==> config.mk <==
export PLATFORM = asap7
export DESIGN_NAME = fpu_issue_ctrl_flat
export DESIGN_NICKNAME = d
export VERILOG_FILES = /design/src/rtl/fpu_issue_ctrl_if.sv /design/src/rtl/fpu_issue_ctrl.sv /design/src/flat_wrapper.sv
export SDC_FILE = /design/constraint.sdc
export NUM_CORES = 1
export LEC_CHECK = 0
export ABC_AREA = 1
export BUFFER_PORTS_ARGS = -buffer_cell BUFx2_ASAP7_75t_R
export CAP_MARGIN = 5
export CORE_MARGIN = 1
export CORE_UTILIZATION = 49
export CORNER = WC
export DETAILED_ROUTE_END_ITERATION = 8
export PLACE_DENSITY = 0.88
export SYNTH_ARGS = -nofsm -noshare
export SYNTH_HDL_FRONTEND = slang
export SYNTH_SLANG_ARGS = --single-unit
export TNS_END_PERCENT = 20
==> constraint.sdc <==
# times in ps, capacitances in fF
create_clock -name sys_clk -period 1170 [get_ports sys_clk]
set_clock_uncertainty 10 [all_clocks]
set_input_delay 234 -clock sys_clk [delete_from_list [all_inputs] [get_ports sys_clk]]
set_output_delay 234 -clock sys_clk [all_outputs]
set_load 1 [all_outputs]
==> src/rtl/fpu_issue_ctrl_if.sv <==
// Request/result bundle between the CPU execute stage and fpu_issue_ctrl.
// master = CPU side (issues ops, receives results); slave = controller side.
interface fpu_issue_ctrl_if #(
  parameter int unsigned NUM_UNITS = 8,
  parameter int unsigned DATA_W    = 32
);
  logic                 in_valid;
  logic                 in_ready;
  logic [NUM_UNITS-1:0] in_op;
  logic [DATA_W-1:0]    in_x1;
  logic [DATA_W-1:0]    in_x2;
  logic [DATA_W-1:0]    y;
  logic                 out_valid;
  logic                 ovf;
  logic                 unf;
  logic                 illegal;

  modport master (
    output in_valid, in_op, in_x1, in_x2,
    input  in_ready, y, out_valid, ovf, unf, illegal
  );

  modport slave (
    input  in_valid, in_op, in_x1, in_x2,
    output in_ready, y, out_valid, ovf, unf, illegal
  );
endinterface

==> src/rtl/fpu_issue_ctrl.sv <==
// Issue/completion controller for the FPU cluster: in-order, single-unit bursts of up to
// MAX_INFLIGHT ops. Define FPU_EXC_STICKY_EN to build the sticky ovf/unf accumulators.
module fpu_issue_ctrl #(
  parameter int unsigned NUM_UNITS    = 8,
  parameter int unsigned DATA_W       = 32,
  parameter int unsigned MAX_INFLIGHT = 4
) (
  input  logic                          sys_clk,
  input  logic                          rst,
  fpu_issue_ctrl_if.slave               req,
  output logic [NUM_UNITS-1:0]          unit_start,
  output logic [DATA_W-1:0]             unit_x1,
  output logic [DATA_W-1:0]             unit_x2,
  input  logic [NUM_UNITS*DATA_W-1:0]   unit_y,
  input  logic [NUM_UNITS-1:0]          unit_valid,
  input  logic [NUM_UNITS-1:0]          unit_ovf,
  input  logic [NUM_UNITS-1:0]          unit_unf,
  output logic                          busy,
  input  logic                          flag_clr,
  output logic                          sticky_ovf,
  output logic                          sticky_unf
);

  localparam int unsigned CntW = $clog2(MAX_INFLIGHT + 1);
  localparam logic [CntW-1:0] MaxCnt = CntW'(MAX_INFLIGHT);

  typedef enum logic [1:0] {StIdle, StRun, StErr} state_e;

  state_e               r_state, w_state_d;
  logic [CntW-1:0]      r_cnt, w_cnt_d;
  logic [NUM_UNITS-1:0] r_cur;
  logic [NUM_UNITS-1:0] r_start;
  logic [DATA_W-1:0]    r_x1, r_x2, r_y;
  logic                 r_out_valid, r_ovf, r_unf, r_illegal;

  logic                 w_ready, w_onehot, w_acc, w_acc_legal, w_acc_illegal, w_cmp;
  logic [DATA_W-1:0]    w_y_sel;
  logic                 w_ovf_sel, w_unf_sel;

  assign w_onehot = $onehot(req.in_op);

  // Only the unit already in flight may be issued again, which keeps results in order.
  assign w_ready = !rst && ((r_state == StIdle) ||
                            (r_state == StRun && r_cnt < MaxCnt && req.in_op == r_cur));

  assign w_acc         = req.in_valid && w_ready;
  assign w_acc_legal   = w_acc && w_onehot;
  assign w_acc_illegal = w_acc && !w_onehot;
  assign w_cmp         = (r_state == StRun) && (r_cnt != '0) && ((unit_valid & r_cur) != '0);

  always_comb begin
    w_y_sel   = '0;
    w_ovf_sel = |(unit_ovf & r_cur);
    w_unf_sel = |(unit_unf & r_cur);
    for (int k = 0; k < int'(NUM_UNITS); k++) begin
      if (r_cur[k]) w_y_sel = w_y_sel | unit_y[k*DATA_W +: DATA_W];
    end
  end

  always_comb begin
    w_cnt_d = r_cnt;
    if (w_acc_legal && !w_cmp) begin
      w_cnt_d = r_cnt + 1'b1;
    end else if (!w_acc_legal && w_cmp) begin
      w_cnt_d = r_cnt - 1'b1;
    end
  end

  always_comb begin
    w_state_d = r_state;
    unique case (r_state)
      StIdle: begin
        if (w_acc_legal) begin
          w_state_d = StRun;
        end else if (w_acc_illegal) begin
          w_state_d = StErr;
        end
      end
      StRun:   if (w_cnt_d == '0) w_state_d = StIdle;
      StErr:   w_state_d = StIdle;
      default: w_state_d = StIdle;
    endcase
  end

  always_ff @(posedge sys_clk) begin
    if (rst) begin
      r_state     <= StIdle;
      r_cnt       <= '0;
      r_cur       <= '0;
      r_start     <= '0;
      r_x1        <= '0;
      r_x2        <= '0;
      r_y         <= '0;
      r_out_valid <= 1'b0;
      r_ovf       <= 1'b0;
      r_unf       <= 1'b0;
      r_illegal   <= 1'b0;
    end else begin
      r_state <= w_state_d;
      r_cnt   <= w_cnt_d;
      if (w_acc_legal) begin
        r_cur <= req.in_op;
        r_x1  <= req.in_x1;
        r_x2  <= req.in_x2;
      end
      r_start     <= w_acc_legal ? req.in_op : '0;
      // An illegal op reports through the same result port as a zero result.
      r_out_valid <= w_cmp || w_acc_illegal;
      r_y         <= w_cmp ? w_y_sel : '0;
      r_ovf       <= w_cmp && w_ovf_sel;
      r_unf       <= w_cmp && w_unf_sel;
      r_illegal   <= w_acc_illegal;
    end
  end

  assign req.in_ready  = w_ready;
  assign req.y         = r_y;
  assign req.out_valid = r_out_valid;
  assign req.ovf       = r_ovf;
  assign req.unf       = r_unf;
  assign req.illegal   = r_illegal;
  assign unit_start    = r_start;
  assign unit_x1       = r_x1;
  assign unit_x2       = r_x2;
  assign busy          = (r_state != StIdle);

`ifdef FPU_EXC_STICKY_EN
  logic r_sticky_ovf, r_sticky_unf;

  // Set has priority over clear so an exception in the clearing cycle is not lost.
  always_ff @(posedge sys_clk) begin
    if (rst) begin
      r_sticky_ovf <= 1'b0;
      r_sticky_unf <= 1'b0;
    end else begin
      if (r_out_valid && r_ovf) begin
        r_sticky_ovf <= 1'b1;
      end else if (flag_clr) begin
        r_sticky_ovf <= 1'b0;
      end
      if (r_out_valid && r_unf) begin
        r_sticky_unf <= 1'b1;
      end else if (flag_clr) begin
        r_sticky_unf <= 1'b0;
      end
    end
  end

  assign sticky_ovf = r_sticky_ovf;
  assign sticky_unf = r_sticky_unf;
`else
  logic w_unused_flag_clr;
  assign w_unused_flag_clr = flag_clr;
  assign sticky_ovf        = 1'b0;
  assign sticky_unf        = 1'b0;
`endif

endmodule

==> src/flat_wrapper.sv <==
// flat-port wrapper written by rule: the top's interface ports become plain ports
module fpu_issue_ctrl_flat 
#(
  parameter int unsigned NUM_UNITS    = 8,
  parameter int unsigned DATA_W       = 32,
  parameter int unsigned MAX_INFLIGHT = 4
)
  (sys_clk, rst, unit_start, unit_x1, unit_x2, unit_y, unit_valid, unit_ovf, unit_unf, busy, flag_clr, sticky_ovf, sticky_unf, req_in_valid, req_in_op, req_in_x1, req_in_x2, req_in_ready, req_y, req_out_valid, req_ovf, req_unf, req_illegal);
  fpu_issue_ctrl_if #(.NUM_UNITS(NUM_UNITS), .DATA_W(DATA_W)) req_i ();
  input  logic sys_clk;
  input  logic rst;
  output logic [NUM_UNITS-1:0] unit_start;
  output logic [DATA_W-1:0] unit_x1;
  output logic [DATA_W-1:0] unit_x2;
  input  logic [NUM_UNITS*DATA_W-1:0] unit_y;
  input  logic [NUM_UNITS-1:0] unit_valid;
  input  logic [NUM_UNITS-1:0] unit_ovf;
  input  logic [NUM_UNITS-1:0] unit_unf;
  output logic busy;
  input  logic flag_clr;
  output logic sticky_ovf;
  output logic sticky_unf;
  input wire logic [$bits(req_i.in_valid)-1:0] req_in_valid;
  input wire logic [$bits(req_i.in_op)-1:0] req_in_op;
  input wire logic [$bits(req_i.in_x1)-1:0] req_in_x1;
  input wire logic [$bits(req_i.in_x2)-1:0] req_in_x2;
  output wire logic [$bits(req_i.in_ready)-1:0] req_in_ready;
  output wire logic [$bits(req_i.y)-1:0] req_y;
  output wire logic [$bits(req_i.out_valid)-1:0] req_out_valid;
  output wire logic [$bits(req_i.ovf)-1:0] req_ovf;
  output wire logic [$bits(req_i.unf)-1:0] req_unf;
  output wire logic [$bits(req_i.illegal)-1:0] req_illegal;
  assign req_i.in_valid = req_in_valid;
  assign req_i.in_op = req_in_op;
  assign req_i.in_x1 = req_in_x1;
  assign req_i.in_x2 = req_in_x2;
  assign req_in_ready = req_i.in_ready;
  assign req_y = req_i.y;
  assign req_out_valid = req_i.out_valid;
  assign req_ovf = req_i.ovf;
  assign req_unf = req_i.unf;
  assign req_illegal = req_i.illegal;
  fpu_issue_ctrl #(.NUM_UNITS(NUM_UNITS), .DATA_W(DATA_W), .MAX_INFLIGHT(MAX_INFLIGHT)) u_core (.sys_clk(sys_clk), .rst(rst), .req(req_i), .unit_start(unit_start), .unit_x1(unit_x1), .unit_x2(unit_x2), .unit_y(unit_y), .unit_valid(unit_valid), .unit_ovf(unit_ovf), .unit_unf(unit_unf), .busy(busy), .flag_clr(flag_clr), .sticky_ovf(sticky_ovf), .sticky_unf(sticky_unf));
endmodule
==> asap7_excerpts/config.mk <==
# Some lines of asap7/config.mk
# The design's config.mk overrides what is set with ?=.
export DONT_USE_CELLS          = *x1p*_ASAP7* *xp*_ASAP7*
export DONT_USE_CELLS          += SDF* ICG*
export MIN_ROUTING_LAYER       ?= M2
export MIN_CLK_ROUTING_LAYER   ?= M4
export MAX_ROUTING_LAYER       ?= M7
==> asap7_excerpts/tech.lef <==
# Some lines of asap7/lef/asap7_tech_1x_201209.lef
LAYER M1
  TYPE ROUTING ;
  DIRECTION VERTICAL ;
  PITCH 0.036 ;
  WIDTH 0.018 ;
END M1
LAYER M2
  TYPE ROUTING ;
  DIRECTION HORIZONTAL ;
  WIDTH 0.018 ;
  PITCH 0.045 0.036 ;
END M2
LAYER M3
  TYPE ROUTING ;
  DIRECTION VERTICAL ;
  PITCH 0.036 ;
  WIDTH 0.018 ;
END M3
LAYER M4
  TYPE ROUTING ;
  DIRECTION HORIZONTAL ;
  PITCH 0.048 ;
  WIDTH 0.024 ;
END M4
LAYER M5
  TYPE ROUTING ;
  DIRECTION VERTICAL ;
  PITCH 0.048 ;
  WIDTH 0.024 ;
END M5
LAYER M6
  TYPE ROUTING ;
  DIRECTION HORIZONTAL ;
  PITCH 0.064 ;
  WIDTH 0.032 ;
END M6
LAYER M7
  TYPE ROUTING ;
  DIRECTION VERTICAL ;
  PITCH 0.064 ;
  WIDTH 0.032 ;
  TYPE ROUTING ;
  DIRECTION VERTICAL ;
END M7
# Some lines of asap7/lef/asap7sc7p5t_28_R_1x_220121a.lef
SITE asap7sc7p5t
  CLASS CORE ;
  SIZE 0.054 BY 0.270 ;
END asap7sc7p5t
==> asap7_excerpts/setRC.tcl <==
# Some lines of asap7/setRC.tcl
# kohm/um and fF/um, for estimates until the routed wires are extracted.
set_layer_rc -layer M2 -resistance 4.62311E-02 -capacitance 1.84542E-01
set_layer_rc -layer M3 -resistance 3.63251E-02 -capacitance 1.53955E-01
set_layer_rc -layer M4 -resistance 2.03083E-02 -capacitance 1.89434E-01
set_layer_rc -layer M5 -resistance 1.93005E-02 -capacitance 1.71593E-01
set_layer_rc -layer M6 -resistance 1.18619E-02 -capacitance 1.76146E-01
set_layer_rc -layer M7 -resistance 1.25311E-02 -capacitance 1.47030E-01
set_wire_rc -signal -resistance 3.23151E-02 -capacitance 1.73323E-01
set_wire_rc -clock -resistance 5.13971E-02 -capacitance 1.44549E-01
==> asap7_excerpts/cells.lib <==
/* Excerpt of the cell library that the flow read, with its values unchanged. Cells: for some kinds
   of gate, the type with the most total area after synthesis of the first run. Some cells of the
   worst setup path after layout of the first run are included. Some of that path's arcs have their
   delay table, with only the index points near the path's slews and loads. Units and nominal
   conditions, the same in each file, are given once. Everything else is left out. */
/* asap7/lib/NLDM/asap7sc7p5t_AO_RVT_SS_nldm_211120.lib.gz */
library (asap7sc7p5t_AO_RVT_SS_nldm_211120) {
  delay_model : table_lookup;
  capacitive_load_unit (1,ff);
  leakage_power_unit : "1pW";
  time_unit : "1ps";
  voltage_unit : "1V";
  nom_temperature : 100;
  nom_voltage : 0.63;
  operating_conditions (PVT_0P63V_100C) {
    process : 1;
    temperature : 100;
    voltage : 0.63;
  }
  cell (AO221x1_ASAP7_75t_R) {
    area : 0.1458;
    leakage_power () {
      value : 1552.65;
    }
    pin (Y) {
      direction : output;
      function : "(A1 * A2) + (B1 * B2) + (C)";
    }
    pin (A1) {
      direction : input;
      capacitance : 0.437155;
    }
    pin (A2) {
      direction : input;
      capacitance : 0.404668;
    }
    pin (B1) {
      direction : input;
      capacitance : 0.483656;
    }
    pin (B2) {
      direction : input;
      capacitance : 0.451061;
    }
    pin (C) {
      direction : input;
      capacitance : 0.447895;
    }
  }
}
/* asap7/lib/NLDM/asap7sc7p5t_INVBUF_RVT_SS_nldm_220122.lib.gz */
library (asap7sc7p5t_INVBUF_RVT_SS_nldm_211120) {
  lu_table_template (delay_template_7x7_x1) {
    variable_1 : input_net_transition;
    variable_2 : total_output_net_capacitance;
  }
  cell (BUFx2_ASAP7_75t_R) {
    area : 0.0729;
    pin (Y) {
      direction : output;
      function : "A";
      timing () {
        related_pin : "A";
        timing_sense : positive_unate;
        timing_type : combinational;
        cell_fall (delay_template_7x7_x1) {
          index_1 ("5, 10");
          index_2 ("5.76, 11.52");
          values ( \
            "40.2369, 54.6986", \
            "41.8852, 56.3616" \
          );
        }
      }
    }
    pin (A) {
      direction : input;
      capacitance : 0.5065;
    }
  }
  cell (INVx1_ASAP7_75t_R) {
    area : 0.04374;
    leakage_power () {
      value : 707.158;
    }
    pin (Y) {
      direction : output;
      function : "!A";
    }
    pin (A) {
      direction : input;
      capacitance : 0.578766;
    }
  }
}
/* asap7/lib/NLDM/asap7sc7p5t_OA_RVT_SS_nldm_211120.lib.gz */
library (asap7sc7p5t_OA_RVT_SS_nldm_211120) {
  lu_table_template (delay_template_7x7_x1) {
    variable_1 : input_net_transition;
    variable_2 : total_output_net_capacitance;
  }
  cell (OA21x2_ASAP7_75t_R) {
    area : 0.10206;
    leakage_power () {
      value : 2495.68;
    }
    pin (Y) {
      direction : output;
      function : "(A1 * B) + (A2 * B)";
    }
    pin (A1) {
      direction : input;
      capacitance : 0.513005;
    }
    pin (A2) {
      direction : input;
      capacitance : 0.542924;
    }
    pin (B) {
      direction : input;
      capacitance : 0.531608;
    }
  }
  cell (OAI21x1_ASAP7_75t_R) {
    area : 0.11664;
    pin (Y) {
      direction : output;
      function : "(!A1 * !A2) + (!B)";
      timing () {
        related_pin : "A1";
        timing_sense : negative_unate;
        timing_type : combinational;
        cell_rise (delay_template_7x7_x1) {
          index_1 ("20, 40");
          index_2 ("2.88, 5.76");
          values ( \
            "33.5061, 51.8059", \
            "39.6214, 58.0573" \
          );
        }
      }
    }
    pin (A1) {
      direction : input;
      capacitance : 1.02824;
    }
    pin (A2) {
      direction : input;
      capacitance : 0.874367;
    }
    pin (B) {
      direction : input;
      capacitance : 1.16756;
    }
  }
}
/* asap7/lib/NLDM/asap7sc7p5t_SEQ_RVT_SS_nldm_220123.lib */
library (asap7sc7p5t_SEQ_RVT_SS_nldm_220123) {
  cell (DFFHQNx1_ASAP7_75t_R) {
    area : 0.2916;
    leakage_power () {
      value : 3148.24;
    }
    pin (QN) {
      direction : output;
      function : "IQN";
    }
    pin (CLK) {
      direction : input;
      capacitance : 0.446638;
    }
    pin (D) {
      direction : input;
      capacitance : 0.524726;
    }
    ff (IQN,IQNN) {
      clocked_on : "CLK";
      next_state : "!D";
    }
  }
}
/* asap7/lib/NLDM/asap7sc7p5t_SIMPLE_RVT_SS_nldm_211120.lib.gz */
library (asap7sc7p5t_SIMPLE_RVT_SS_nldm_211120) {
  lu_table_template (delay_template_7x7_x1) {
    variable_1 : input_net_transition;
    variable_2 : total_output_net_capacitance;
  }
  cell (AND4x1_ASAP7_75t_R) {
    area : 0.10206;
    pin (Y) {
      direction : output;
      function : "(A * B * C * D)";
      timing () {
        related_pin : "B";
        timing_sense : positive_unate;
        timing_type : combinational;
        cell_rise (delay_template_7x7_x1) {
          index_1 ("80, 160, 320");
          index_2 ("0.72, 1.44, 2.88, 5.76");
          values ( \
            "57.5649, 64.2542, 75.4826, 95.1994", \
            "70.1957, 77.0123, 88.434, 108.48", \
            "89.2526, 96.5832, 108.334, 128.777" \
          );
        }
      }
    }
    pin (A) {
      direction : input;
      capacitance : 0.553061;
    }
    pin (B) {
      direction : input;
      capacitance : 0.510941;
    }
    pin (C) {
      direction : input;
      capacitance : 0.507309;
    }
    pin (D) {
      direction : input;
      capacitance : 0.526481;
    }
  }
  cell (NAND3x1_ASAP7_75t_R) {
    area : 0.16038;
    pin (Y) {
      direction : output;
      function : "(!A) + (!B) + (!C)";
      timing () {
        related_pin : "A";
        timing_sense : negative_unate;
        timing_type : combinational;
        cell_fall (delay_template_7x7_x1) {
          index_1 ("10, 20, 40");
          index_2 ("0.72, 1.44, 2.88");
          values ( \
            "11.3986, 14.6918, 20.8988", \
            "14.2021, 17.6987, 23.9396", \
            "17.8964, 22.6275, 30.3172" \
          );
        }
      }
    }
    pin (A) {
      direction : input;
      capacitance : 1.2053;
    }
    pin (B) {
      direction : input;
      capacitance : 1.17111;
    }
    pin (C) {
      direction : input;
      capacitance : 1.11928;
    }
  }
}
# == Word level (Yosys, flattened, before mapping) ==
# Index checks and enable logic that the tools add are counted.
# word_totals
inputBits,356
elab_cells,80
register_bits,121
output_inout_bits,112
# op_classes
mux,14
n_reduce_logical,28
eq_ne,5
n_addsub,9
n_bitwise,12
order_cmp,1
# op_table
cell,count
two-way mux 32 bit,8
OR 32 bit,7
bitwise AND 8 bit,3
OR reduction 8 bit,2
adder 4 bit,3
logical AND 1 bit,12
adder 1 x 1 -> 2 bit,4
equality test 8 bit,1
nonzero test 8 bit,1
two-way mux 2 bit,3
two-way mux 3 bit,2
"equality test 4 x 1 -> 1 bit, second input constant",1
zero test 1 bit,4
one-hot mux 2 bit (2 select lines),1
OR reduction 2 bit,2
"adder 3 x 1 -> 3 bit, second input constant",1
zero test 3 bit,1
"less-than comparator 3 bit, second input constant",1
"!= test 3 x 1 -> 1 bit, second input constant",1
nonzero test 3 bit,1
"subtractor 3 x 1 -> 3 bit, second input constant",1
"equality test 2 x 1 -> 1 bit, second input constant",1
zero test 2 bit,1
logical OR 1 bit,2
other kinds (4),5

# == Longest topological paths before layout ==
# Gate-level depths: netlist of the first run.
# depth
ltp_word,15
ltp_mapped,14
depth_no_buf,13

# == Least setup slack after synthesis of the first run ==
# No wires, ideal clock.
# synth_path
path_kind,in2out
startpoint,in req_in_op[2]
endpoint,out req_in_ready
path_slack_ps,542.2
cell_stages,6
n_path_buf,1
t_required_ps,926.0
arrival_time_ps,383.8
cell_sequence,BUFx4f NAND2x1 OAI21x1 NOR2x1 NAND3x1 OAI21x1
# synth_via
elab_chain_cells,4
# synth_rtl
item,line,source
from (decl),flat_wrapper.sv:24,input wire logic [$bits(req_i.in_op)-1:0] req_in_op;
equality test 8 bit,fpu_issue_ctrl.sv:44,(r_state == StRun && r_cnt < MaxCnt && req.in_op == r_cur));
logical AND 1 bit,fpu_issue_ctrl.sv:44,
logical OR 1 bit,fpu_issue_ctrl.sv:43,assign w_ready = !rst && ((r_state == StIdle) ||
logical AND 1 bit,fpu_issue_ctrl.sv:43,
to (decl),flat_wrapper.sv:27,output wire logic [$bits(req_i.in_ready)-1:0] req_in_ready;
# Every way passes these cells.

# == Worst setup path in the final report of the first run ==
# layout_path
startpoint,in rst
endpoint,out req_in_ready
# layout_via
elab_chain_cells,2
# layout_rtl
item,line,source
from (decl),flat_wrapper.sv:11,input logic rst;
zero test 1 bit,fpu_issue_ctrl.sv:43,
logical AND 1 bit,fpu_issue_ctrl.sv:43,
# Every way passes these cells.

# == The excerpt's cells in the synthesized netlist of the first run ==
# synth_cell_usage
lib_cell,count,total_area_um2
DFFHQNx1,121,35.284
OA21x2,171,17.452
AO221x1,68,9.914
INVx1,130,5.686
BUFx2,38,2.770
OAI21x1,10,1.166
NAND3x1,4,0.642
AND4x1,1,0.102
types not in the excerpt (23),185,22.424
total,728,95.441

# == Cell delays on the worst setup path of the routed design of the first run ==
# Extracted parasitics: loads include the wires, and delays are computed at the effective capacitance, not at the whole load.
# layout_path_start
path_kind,in2out
port_arrival_ps,234.0
# layout_path_arcs
lib_cell,pins,edge_in_out,input_wire_delay_ps,in_slew_ps,fanout,output_load_fF,cell_delay_ps
BUFx2,A -> Y,fall -> fall,0.0,0.1,5,7.10,41.1
INVx3,A -> Y,fall -> rise,1.2,45.0,33,23.24,66.5
AND4x1,B -> Y,rise -> rise,2.5,124.1,1,1.47,71.4
NAND3x1,A -> Y,rise -> fall,0.2,35.5,1,1.08,19.3
OAI21x1,A1 -> Y,fall -> rise,0.1,22.7,2,3.49,38.0
BUFx2,A -> Y,rise -> rise,0.6,62.0,1,1.27,41.6
# layout_path_end
arrival_time_ps,516.5
t_required_ps,926.0
path_slack_ps,409.5

==> results of run 1 <==
## cells in the mapped netlist (4+ instances only)
cell type and n:
NAND2x1 18, BUFx3 6, NOR3x1 5, OAI21x1 10, NAND3x1 4, DFFHQNx1 121, AOI21x1 8, BUFx2 38
BUFx6f 11, AND3x1 8, INVx1 130, AO22x1 70, OA21x2 171, XOR2x2 5, AND2x2 6, NOR2x1 24
AO221x1 68
## sequential cells by signal, indices dropped and copies added (netlist names)
register and cells:
u_core.unit_x2 32, u_core.r_cur 8, u_core.req.out_valid 1, u_core.req.illegal 1, u_core.req.unf 1, u_core.r_state 2
u_core.req.ovf 1, u_core.r_cnt 3, u_core.unit_start 8, u_core.req.y 32, u_core.unit_x1 32
## routing by layer
| metal | track usage, % | vias to the layer above | wire (um) |
|---|---|---|---|
| M4 | 9.44 | 319 | 674 |
| M6 | 0 | 2 | 0 |
| M5 | 8.68 | 4 | 366 |
| M2 | 29.9 | 4468 | 930 |
| M1 | - | 3436 | - |
| M3 | 25.2 | 964 | 1260 |
| M7 | 0 | - | 1 |
## logic make-up (layout without fill, tap and decap cells)
logic type,count (synthesis),count (layout)
DFF,121,121
buffers and inverters,189,639
xor gates and xnor gates,11,11
other,1,2
AOI/OAI and AO/OA,333,333
and+or+nand+nor,73,73
## how the worst max path moves through the flow
| stage | from | to | cells past startpoint |
|---|---|---|---|
| after floorplan | req_in_op[2] | req_in_ready | 6 |
| after global routing | u_core.r_cur[0] | req_in_ready | 7 |
| after CTS | u_core.r_cur[0] | req_in_ready | 7 |
| final | rst | req_in_ready | 6 |
| after global placement | req_in_op[6] | u_core.unit_x2[16] | 10 |
| after detailed placement | req_in_op[6] | u_core.unit_x2[16] | 10 |
## power groups by stage
stage / combinational [mW] / clock [mW] / sequential (mW)
floorplan: 0.0132 / 0 / 0.103
CTS: 0.0309 / 0.127 / 0.0997
global placement: 0.0305 / 0 / 0.103
global route: 0.0322 / 0.130 / 0.0996
finish: 0.0310 / 0.126 / 0.0997
detailed placement: 0.0308 / 0 / 0.103
## metrics by stage
step	setup WS [ps]	cells	total power, mW
after detailed placement	334	1249	0.134
after floorplan	542	729	0.116
after global routing	399	1281	0.262
final	409	1281	0.256
after CTS	406	1281	0.257
after global placement	337	1249	0.133
## cell type report
type                       instances  area (um2)  share of cell area, %
clock buffer                      25        5.63                   4.19
clock inverter                     7       0.919                  0.683
inverter                         132        5.83                   4.34
multi-input combinational        417        49.0                   36.5
sequential                       121        35.3                   26.2
tap                              102        2.97                   2.21
tie                                2      0.0875                 0.0651
timing repair buffer             475        34.7                   25.8
==> impl_metrics.toml, run 1 <==
[status]
status = "completed"

[final_layout]
final_common_cell = "BUFx2"
n_antenna_cell = 0
fin_util_pct = 70.3
drive_above_1_share_pct = 59.5
fin_area_um2 = 134
layout_common_cells = "BUFx2, OA21x2, INVx1"
syn_to_final_growth_pct = 40.8
nets = 1522
fillers = 971

[timing]
relSlewSlack_pct = 20.7
fmax_mhz = 1310
fin_setup_tns_ps = 0
tightest_slew_ps = 254
rsz0062_at_grt = "false"
setup_viol = 0
slew_viol_final = 0
worst_hold_slack_ps = 95.3
period_share_pct = 65.0
hold_viol_final = 0
period_needed_ps = 761

[logic_synthesis]
syn_area_um2 = 95.4
synth_xor_area_share_pct = 1.89
synth_cell_types = 31
synthCells = 728
yosys.area.top_type = "DFFHQNx1"
synth_comb_area_leader = "compound AO/OA/AOI/OAI gates"
yosysTopAreaCellShare_pct = 37.0
synth_flop_cell = "DFFHQNx1"
synthAdderAreaFrac_pct = 0
synthArstFlopShare_pct = 0
syn_area_per_cell_um2 = 0.131
ys_seq_area_share_pct = 37.0
ys_ff_latch = 121
yosysWarnings = 1
synthSimpleGateAreaFrac_pct = 8.13
synth_area_leaders = "DFFHQNx1, OA21x2, AO221x1"
synth_compound_area_share_pct = 41.4

[worst_hold_path]
timing.hold.worst_endpoint = "u_core.r_state[1]"
min_from = "u_core.r_state[0]"
hp-class = "reg -> reg"
hold_depth = 1

[routing]
wl_mm = 3.23
vias = 9193
wl_per_cell_um = 2.52
detail_route.vias_per_cell = 7.18
initialDrtViolationCount = 261
drt-pass1-iter-count = 6
ant_nets = 0
drc = 0

[cts]
cts_hold_buffers = 0
clk_latency_ps = 123
cts_buffers = 17
cts.clk_slew.worst_paths_ps = 22
cts_max_level = 4
cts_resized = 0
cts_root_buf = "BUFx4"
cts_setup_buffers = 0
cts_tree = "built"
cts.sinks = 121
clockBufferDepth = 2

[critical_path]
worstReg2RegEnd = "u_core.unit_x1[25]"
crit_type = "in -> out"
reg2reg_depth = 9
crit_path_start_kind = "input port"
endpoint_kind = "output port"
cp.required_ps = 926
crit_top_cell = "BUFx2"
reg2reg_slack_ps = 483
crit_arrival_ps = 517
cp_cell_sequence = "BUFx2 > INVx3 > AND4x1 > NAND3x1 > OAI21x1 > BUFx2"
worst_r2r_startpoint = "u_core.r_cur[0]"
cpMaxStageDelayCell = "AND4x1"
cp_num_buf_inv = 3
slowest_delay_ps = 71
crit_fanout = 33
path_delay_family = "buffers and inverters"

[placement]
port-buffer-count = 464
dpl.hpwl_mm = 2.56
finalWeightedCongestion = 0.628
dpl-instance-area_um2 = 128

[grt]
grt_max_degree = 45
grtUsageTotal_pct = 14.7
overflow = 0
grt_pass1_vias = 8585
grt_pass1_wl_mm = 4.58

[die]
core_area_um2 = 191
die_area_um2 = 255
die_h_um = 16.0
initial_utilization_pct = 49.9
pin_count = 468
fp-row-count = 51
fp.dieW_um = 16.0

[power_and_ir_drop]
pwr-share-comb_pct = 12.1
p_int_uw = 200
seqPwrFrac_pct = 38.9
max-vdd-ir-drop_v = 0.00105
p_sw_uw = 55.1
static-leakage-power_nw = 1900
power_density_nw_per_um2 = 1910
power_frac_clock_pct = 49.1
swShare_pct = 21.5

[job]
max-cap-violations = 0
No activity file was read; power rests on OpenSTA's default activity.
==> inputs of run 2 (changes only) <==
CORE_UTILIZATION = 45   (was 49)
PLACE_DENSITY = 0.82   (was 0.88)
clock period = 760 ps   (was 1170 ps; I/O delays follow)
==> run 2 against run 1 <==
Compared with the run above: largest power group unchanged; sequential share of layout area about the same; die area up 7.8%; register-to-register slack worse by 280 ps; utilization down 5.6 points; global-route usage down 0.38 points; worst setup slack worse by 270 ps.
==> impl_metrics.toml, run 2 (synthesized netlist as in run 1, its figures left out) <==
[status]
status = "completed"

[routing]
vias = 9206
detail_route.vias_per_cell = 7.15
ant_nets = 0
dr_wl_m4_um = 626
drt-m2-wl_mm = 1.03
drc = 0
wl_mm = 3.33
dr_wl_m3_mm = 1.27
drt-pass1-iter-count = 4
wl_per_cell_um = 2.59
initialDrtViolationCount = 336

[final_layout]
drive_above_1_share_pct = 59.8
syn_to_final_growth_pct = 41.0
final_common_cell = "BUFx2"
layout_common_cells = "BUFx2, OA21x2, INVx1"
finalNonFillerCells = 1287
fin_area_um2 = 135
fin_util_pct = 64.8
n_antenna_cell = 0
nets = 1525

[die]
initial_utilization_pct = 45.9
fp-row-count = 53
pin_count = 468
die_h_um = 16.6
core_area_um2 = 208
die_area_um2 = 274
fp.dieW_um = 16.6

[timing]
fin_setup_tns_ps = 0
worst_hold_slack_ps = 51.7
period_share_pct = 81.4
tightest_slew_ps = 229
hold_viol_final = 0
setup_viol = 0
rsz0062_at_grt = "false"
relSlewSlack_pct = 28.3
period_needed_ps = 618
fmax_mhz = 1620
slew_viol_final = 0
setup_ws_ps = 142

[power_and_ir_drop]
pwr-share-comb_pct = 12.6
static-leakage-power_nw = 1890
swShare_pct = 24.0
seqPwrFrac_pct = 41.1
p_sw_uw = 89.5
p_int_uw = 281
max-vdd-ir-drop_v = 0.00132
power_density_nw_per_um2 = 2770
p_total_uw = 373
power_frac_clock_pct = 46.2

[cts]
cts_resized = 0
cts.clk_slew.worst_paths_ps = 26
cts_buffers = 17
clk_latency_ps = 124
cts_hold_buffers = 0
cts_max_level = 4
clockBufferDepth = 2
cts_root_buf = "BUFx4"
cts_setup_buffers = 0
cts_tree = "built"
cts.sinks = 121

[placement]
dpl-instance-area_um2 = 128
dpl.hpwl_mm = 2.62
dp_slack_ps = 122
finalWeightedCongestion = 0.611
port-buffer-count = 464
dp.cells = 1256

[job]
max-cap-violations = 0

[grt]
grt_pass1_wl_mm = 4.90
grt_max_degree = 55
overflow = 0
grtUsageTotal_pct = 14.3
grt_pass1_vias = 8794

[worst_hold_path]
hold_depth = 2
hp-class = "in -> reg"
timing.hold.worst_endpoint = "u_core.r_cnt[0]"
min_from = "rst"

[critical_path]
crit_arrival_ps = 456
endpoint_kind = "output port"
reg2reg_slack_ps = 199
cpMaxStageDelayCell = "DFFHQNx1"
reg2reg_depth = 8
cp_cell_sequence = "INVx2 > OAI22x1 > NOR2x1 > NAND3x1 > OAI21x1 > BUFx2"
path_delay_family = "buffers and inverters"
crit_fanout = 20
crit_path_start_kind = "flop"
cp_num_buf_inv = 2
worst_r2r_startpoint = "u_core.r_cur[0]"
worstReg2RegEnd = "u_core.unit_x1[29]"
cp.required_ps = 598
slowest_delay_ps = 105
crit_type = "reg -> out"
## run 2: worst reg2reg max path, stage by stage, from the launching register on
cell,delay (ps)
DFFHQNx1,105
INVx2,66
OAI22x1,41
NOR2x1,27
NAND3x1,24
OAI21x1,30
NAND3x2,56
BUFx5,92
OA21x2,87
## run 2: cell type report
type / instances / area [um2]
clock buffer: 19 / 4.24
clock inverter: 12 / 2.07
fill: 1149 / 73.2
inverter: 132 / 5.86
multi-input combinational: 417 / 49.0
sequential: 121 / 35.3
tap: 106 / 3.09
tie: 2 / 0.0875
timing repair buffer: 478 / 34.9
## run 2: power by group through the flow
stage,Combinational [mW],Sequential [mW],Clock (mW)
floorplan,0.0197,0.158,0
global placement,0.0464,0.158,0
detailed placement,0.0469,0.158,0
CTS,0.0471,0.153,0.173
global route,0.0490,0.153,0.179
finish,0.0471,0.153,0.172
## run 2: worst max-delay path by stage
| stage | startpoint | end | slack [ps] | cells past startpoint |
|---|---|---|---|---|
| 3_3_place_gp | req_in_op[6] | u_core.unit_x1[30] | 130 | 10 |
| 4_1_cts | u_core.r_cur[0] | req_in_ready | 139 | 6 |
| 2_1_floorplan | req_in_op[3] | u_core.r_state[0] | 221 | 12 |
| 6_report | u_core.r_cur[0] | req_in_ready | 142 | 6 |
| 3_5_place_dp | req_in_op[6] | u_core.unit_x1[27] | 122 | 10 |
| 5_1_grt | u_core.r_cur[0] | req_in_ready | 117 | 6 |
## run 2: metal layers
| metal | track usage, % | up-vias | share of wire (%) |
|---|---|---|---|
| M4 | 9.68 | 323 | 19 |
| M3 | 23.2 | 928 | 38 |
| M1 | - | 3441 | - |
| M6 | 0 | 2 | 0 |
| M7 | 0 | - | 0 |
| M5 | 10.3 | 2 | 12 |
| M2 | 28.8 | 4510 | 31 |
==> inputs of run 3 (changes only) <==
CORE_UTILIZATION = 41   (was 45)
PLACE_DENSITY = 0.79   (was 0.82)
clock period = 536 ps   (was 760 ps; I/O delays follow)
==> run 3 against run 2 <==
Compared with the run above: count of clock-buffer cells in the layout shrank 1; global-route usage shrank 0.82 points; cell count grew 4.8%; critical endpoint unchanged; largest cell class unchanged; die area grew 8.6%; worst hold slack lost 43 ps; non-clock buffer count grew 55.
==> impl_metrics.toml, run 3 (synthesized netlist as in run 1, its figures left out) <==
[power_and_ir_drop]
static-leakage-power_nw = 1980
max-vdd-ir-drop_v = 0.00171
power_density_nw_per_um2 = 3810
p_int_uw = 393
power_frac_clock_pct = 46.3
pwr-share-comb_pct = 13.3
swShare_pct = 26.4
p_sw_uw = 142
seqPwrFrac_pct = 40.4

[final_layout]
n_antenna_cell = 0
finalNonFillerCells = 1349
drive_above_1_share_pct = 61.8
fin_area_um2 = 141
syn_to_final_growth_pct = 47.3
nets = 1580
fillers = 1182
final_common_cell = "BUFx2"
layout_common_cells = "BUFx2, OA21x2, INVx1"

[timing]
fmax_mhz = 1930
tightest_slew_ps = 211
slew_viol_final = 0
period_share_pct = 96.5
setup_viol = 0
period_needed_ps = 517
relSlewSlack_pct = 34.0
hold_viol_final = 0

[die]
pin_count = 468
initial_utilization_pct = 41.5
fp-row-count = 56
core_area_um2 = 230
fp.dieW_um = 17.3
die_h_um = 17.3
die_area_um2 = 298

[grt]
grt_pass1_vias = 9032
grt_pass1_wl_mm = 4.97
overflow = 0
grtUsageTotal_pct = 13.5
grt_max_degree = 65

[critical_path]
endpoint_kind = "output port"
crit_type = "reg -> out"
crit_arrival_ps = 400
startpoint = "u_core.r_cur[4]"
crit_fanout = 4
worst_r2r_startpoint = "u_core.r_cur[3]"
crit_path_start_kind = "flop"
cp.required_ps = 419

[routing]
wl_per_cell_um = 2.58
ant_nets = 0
dr_wl_m3_mm = 1.36
initialDrtViolationCount = 324
detail_route.vias_per_cell = 7.04
dr_wl_m4_um = 624
drt-m2-wl_mm = 1.11
vias = 9498
drc = 0
drt-pass1-iter-count = 4
wl_mm = 3.48

[placement]
dpl.hpwl_mm = 2.65
dpl-instance-area_um2 = 130
dp.cells = 1282
port-buffer-count = 464
finalWeightedCongestion = 0.608

[cts]
cts_root_buf = "BUFx4"
cts_buffers = 17
cts_tree = "built"
clockBufferDepth = 2
cts.clk_slew.worst_paths_ps = 26
cts.sinks = 121
clk_latency_ps = 125
cts_max_level = 4

[job]
max-cap-violations = 0

[worst_hold_path]
min_from = "req_in_x1[25]"
hp-class = "in -> reg"

[status]
status = "completed"
[run 3: critical path: stages (launching register included)]
cell,delay [ps]
DFFHQNx1,88
BUFx3,43
NAND2x1,22
OAI21x1,20
NOR2x1,23
NAND3x1,19
OAI21x1,27
BUFx3,33
[run 3: worst paths after layout]
kind	to	slack, ps	cells past startpoint
hold / removal	u_core.unit_x1[25]	8	2
setup reg to reg	u_core.unit_x2[15]	23	11
hold reg to reg	u_core.r_state[1]	92	1
setup / recovery	req_in_ready	19	7
[run 3: what timing repair did]
action                     CTS  global route
pin swaps                    1             2
hold endpoints to repair     0            22
setup buffers                3            10
setup endpoints to repair    1             1
gates resized for setup      1             4
hold buffers                 0            22
[run 3: layer usage]
layer  part of all wire, %  track usage [%]  vias up
M1                       -                -     3553
M2                      32             28.4     4679
M3                      39             22.2      940
M5                      11             8.83        4
M7                       0                0        -
M6                       0                0        4
M4                      18             8.20      318
[run 3: stage by stage]
stage	hold slack [ps]	setup slack, ps	setup TNS, ps	util (%)	total power [mW]
3_5_place_dp	93.1	-3.97	-141	56.6	0.292
2_1_floorplan	89.3	42.0	0	-	0.252
6_report	8.46	19.0	0	61.1	0.536
4_1_cts	4.16	0.360	0	60.0	0.535
5_1_grt	-0.490	-0.347	-0.347	61.1	0.549
3_3_place_gp	91.7	-0.995	-9.63	56.6	0.291
[run 3: cell type report]
class                      count  area [um2]  share of cell area, %
tap                          112        3.27                   2.32
sequential                   121        35.3                   25.1
clock inverter                14        3.91                   2.78
inverter                     132        5.90                   4.20
clock buffer                  18        3.81                   2.71
multi-input combinational    417        49.0                   34.9
timing repair buffer         533        39.3                   28.0
tie                            2      0.0875                 0.0622
[run 3: power by group through the flow]
stage                     registers (mW)  clock network (mW)  logic [mW]
final                              0.217               0.248      0.0715
after floorplan                    0.224                   0      0.0275
after global placement             0.224                   0      0.0672
after global routing               0.217               0.258      0.0744
after detailed placement           0.224                   0      0.0678
after CTS                          0.217               0.250      0.0683
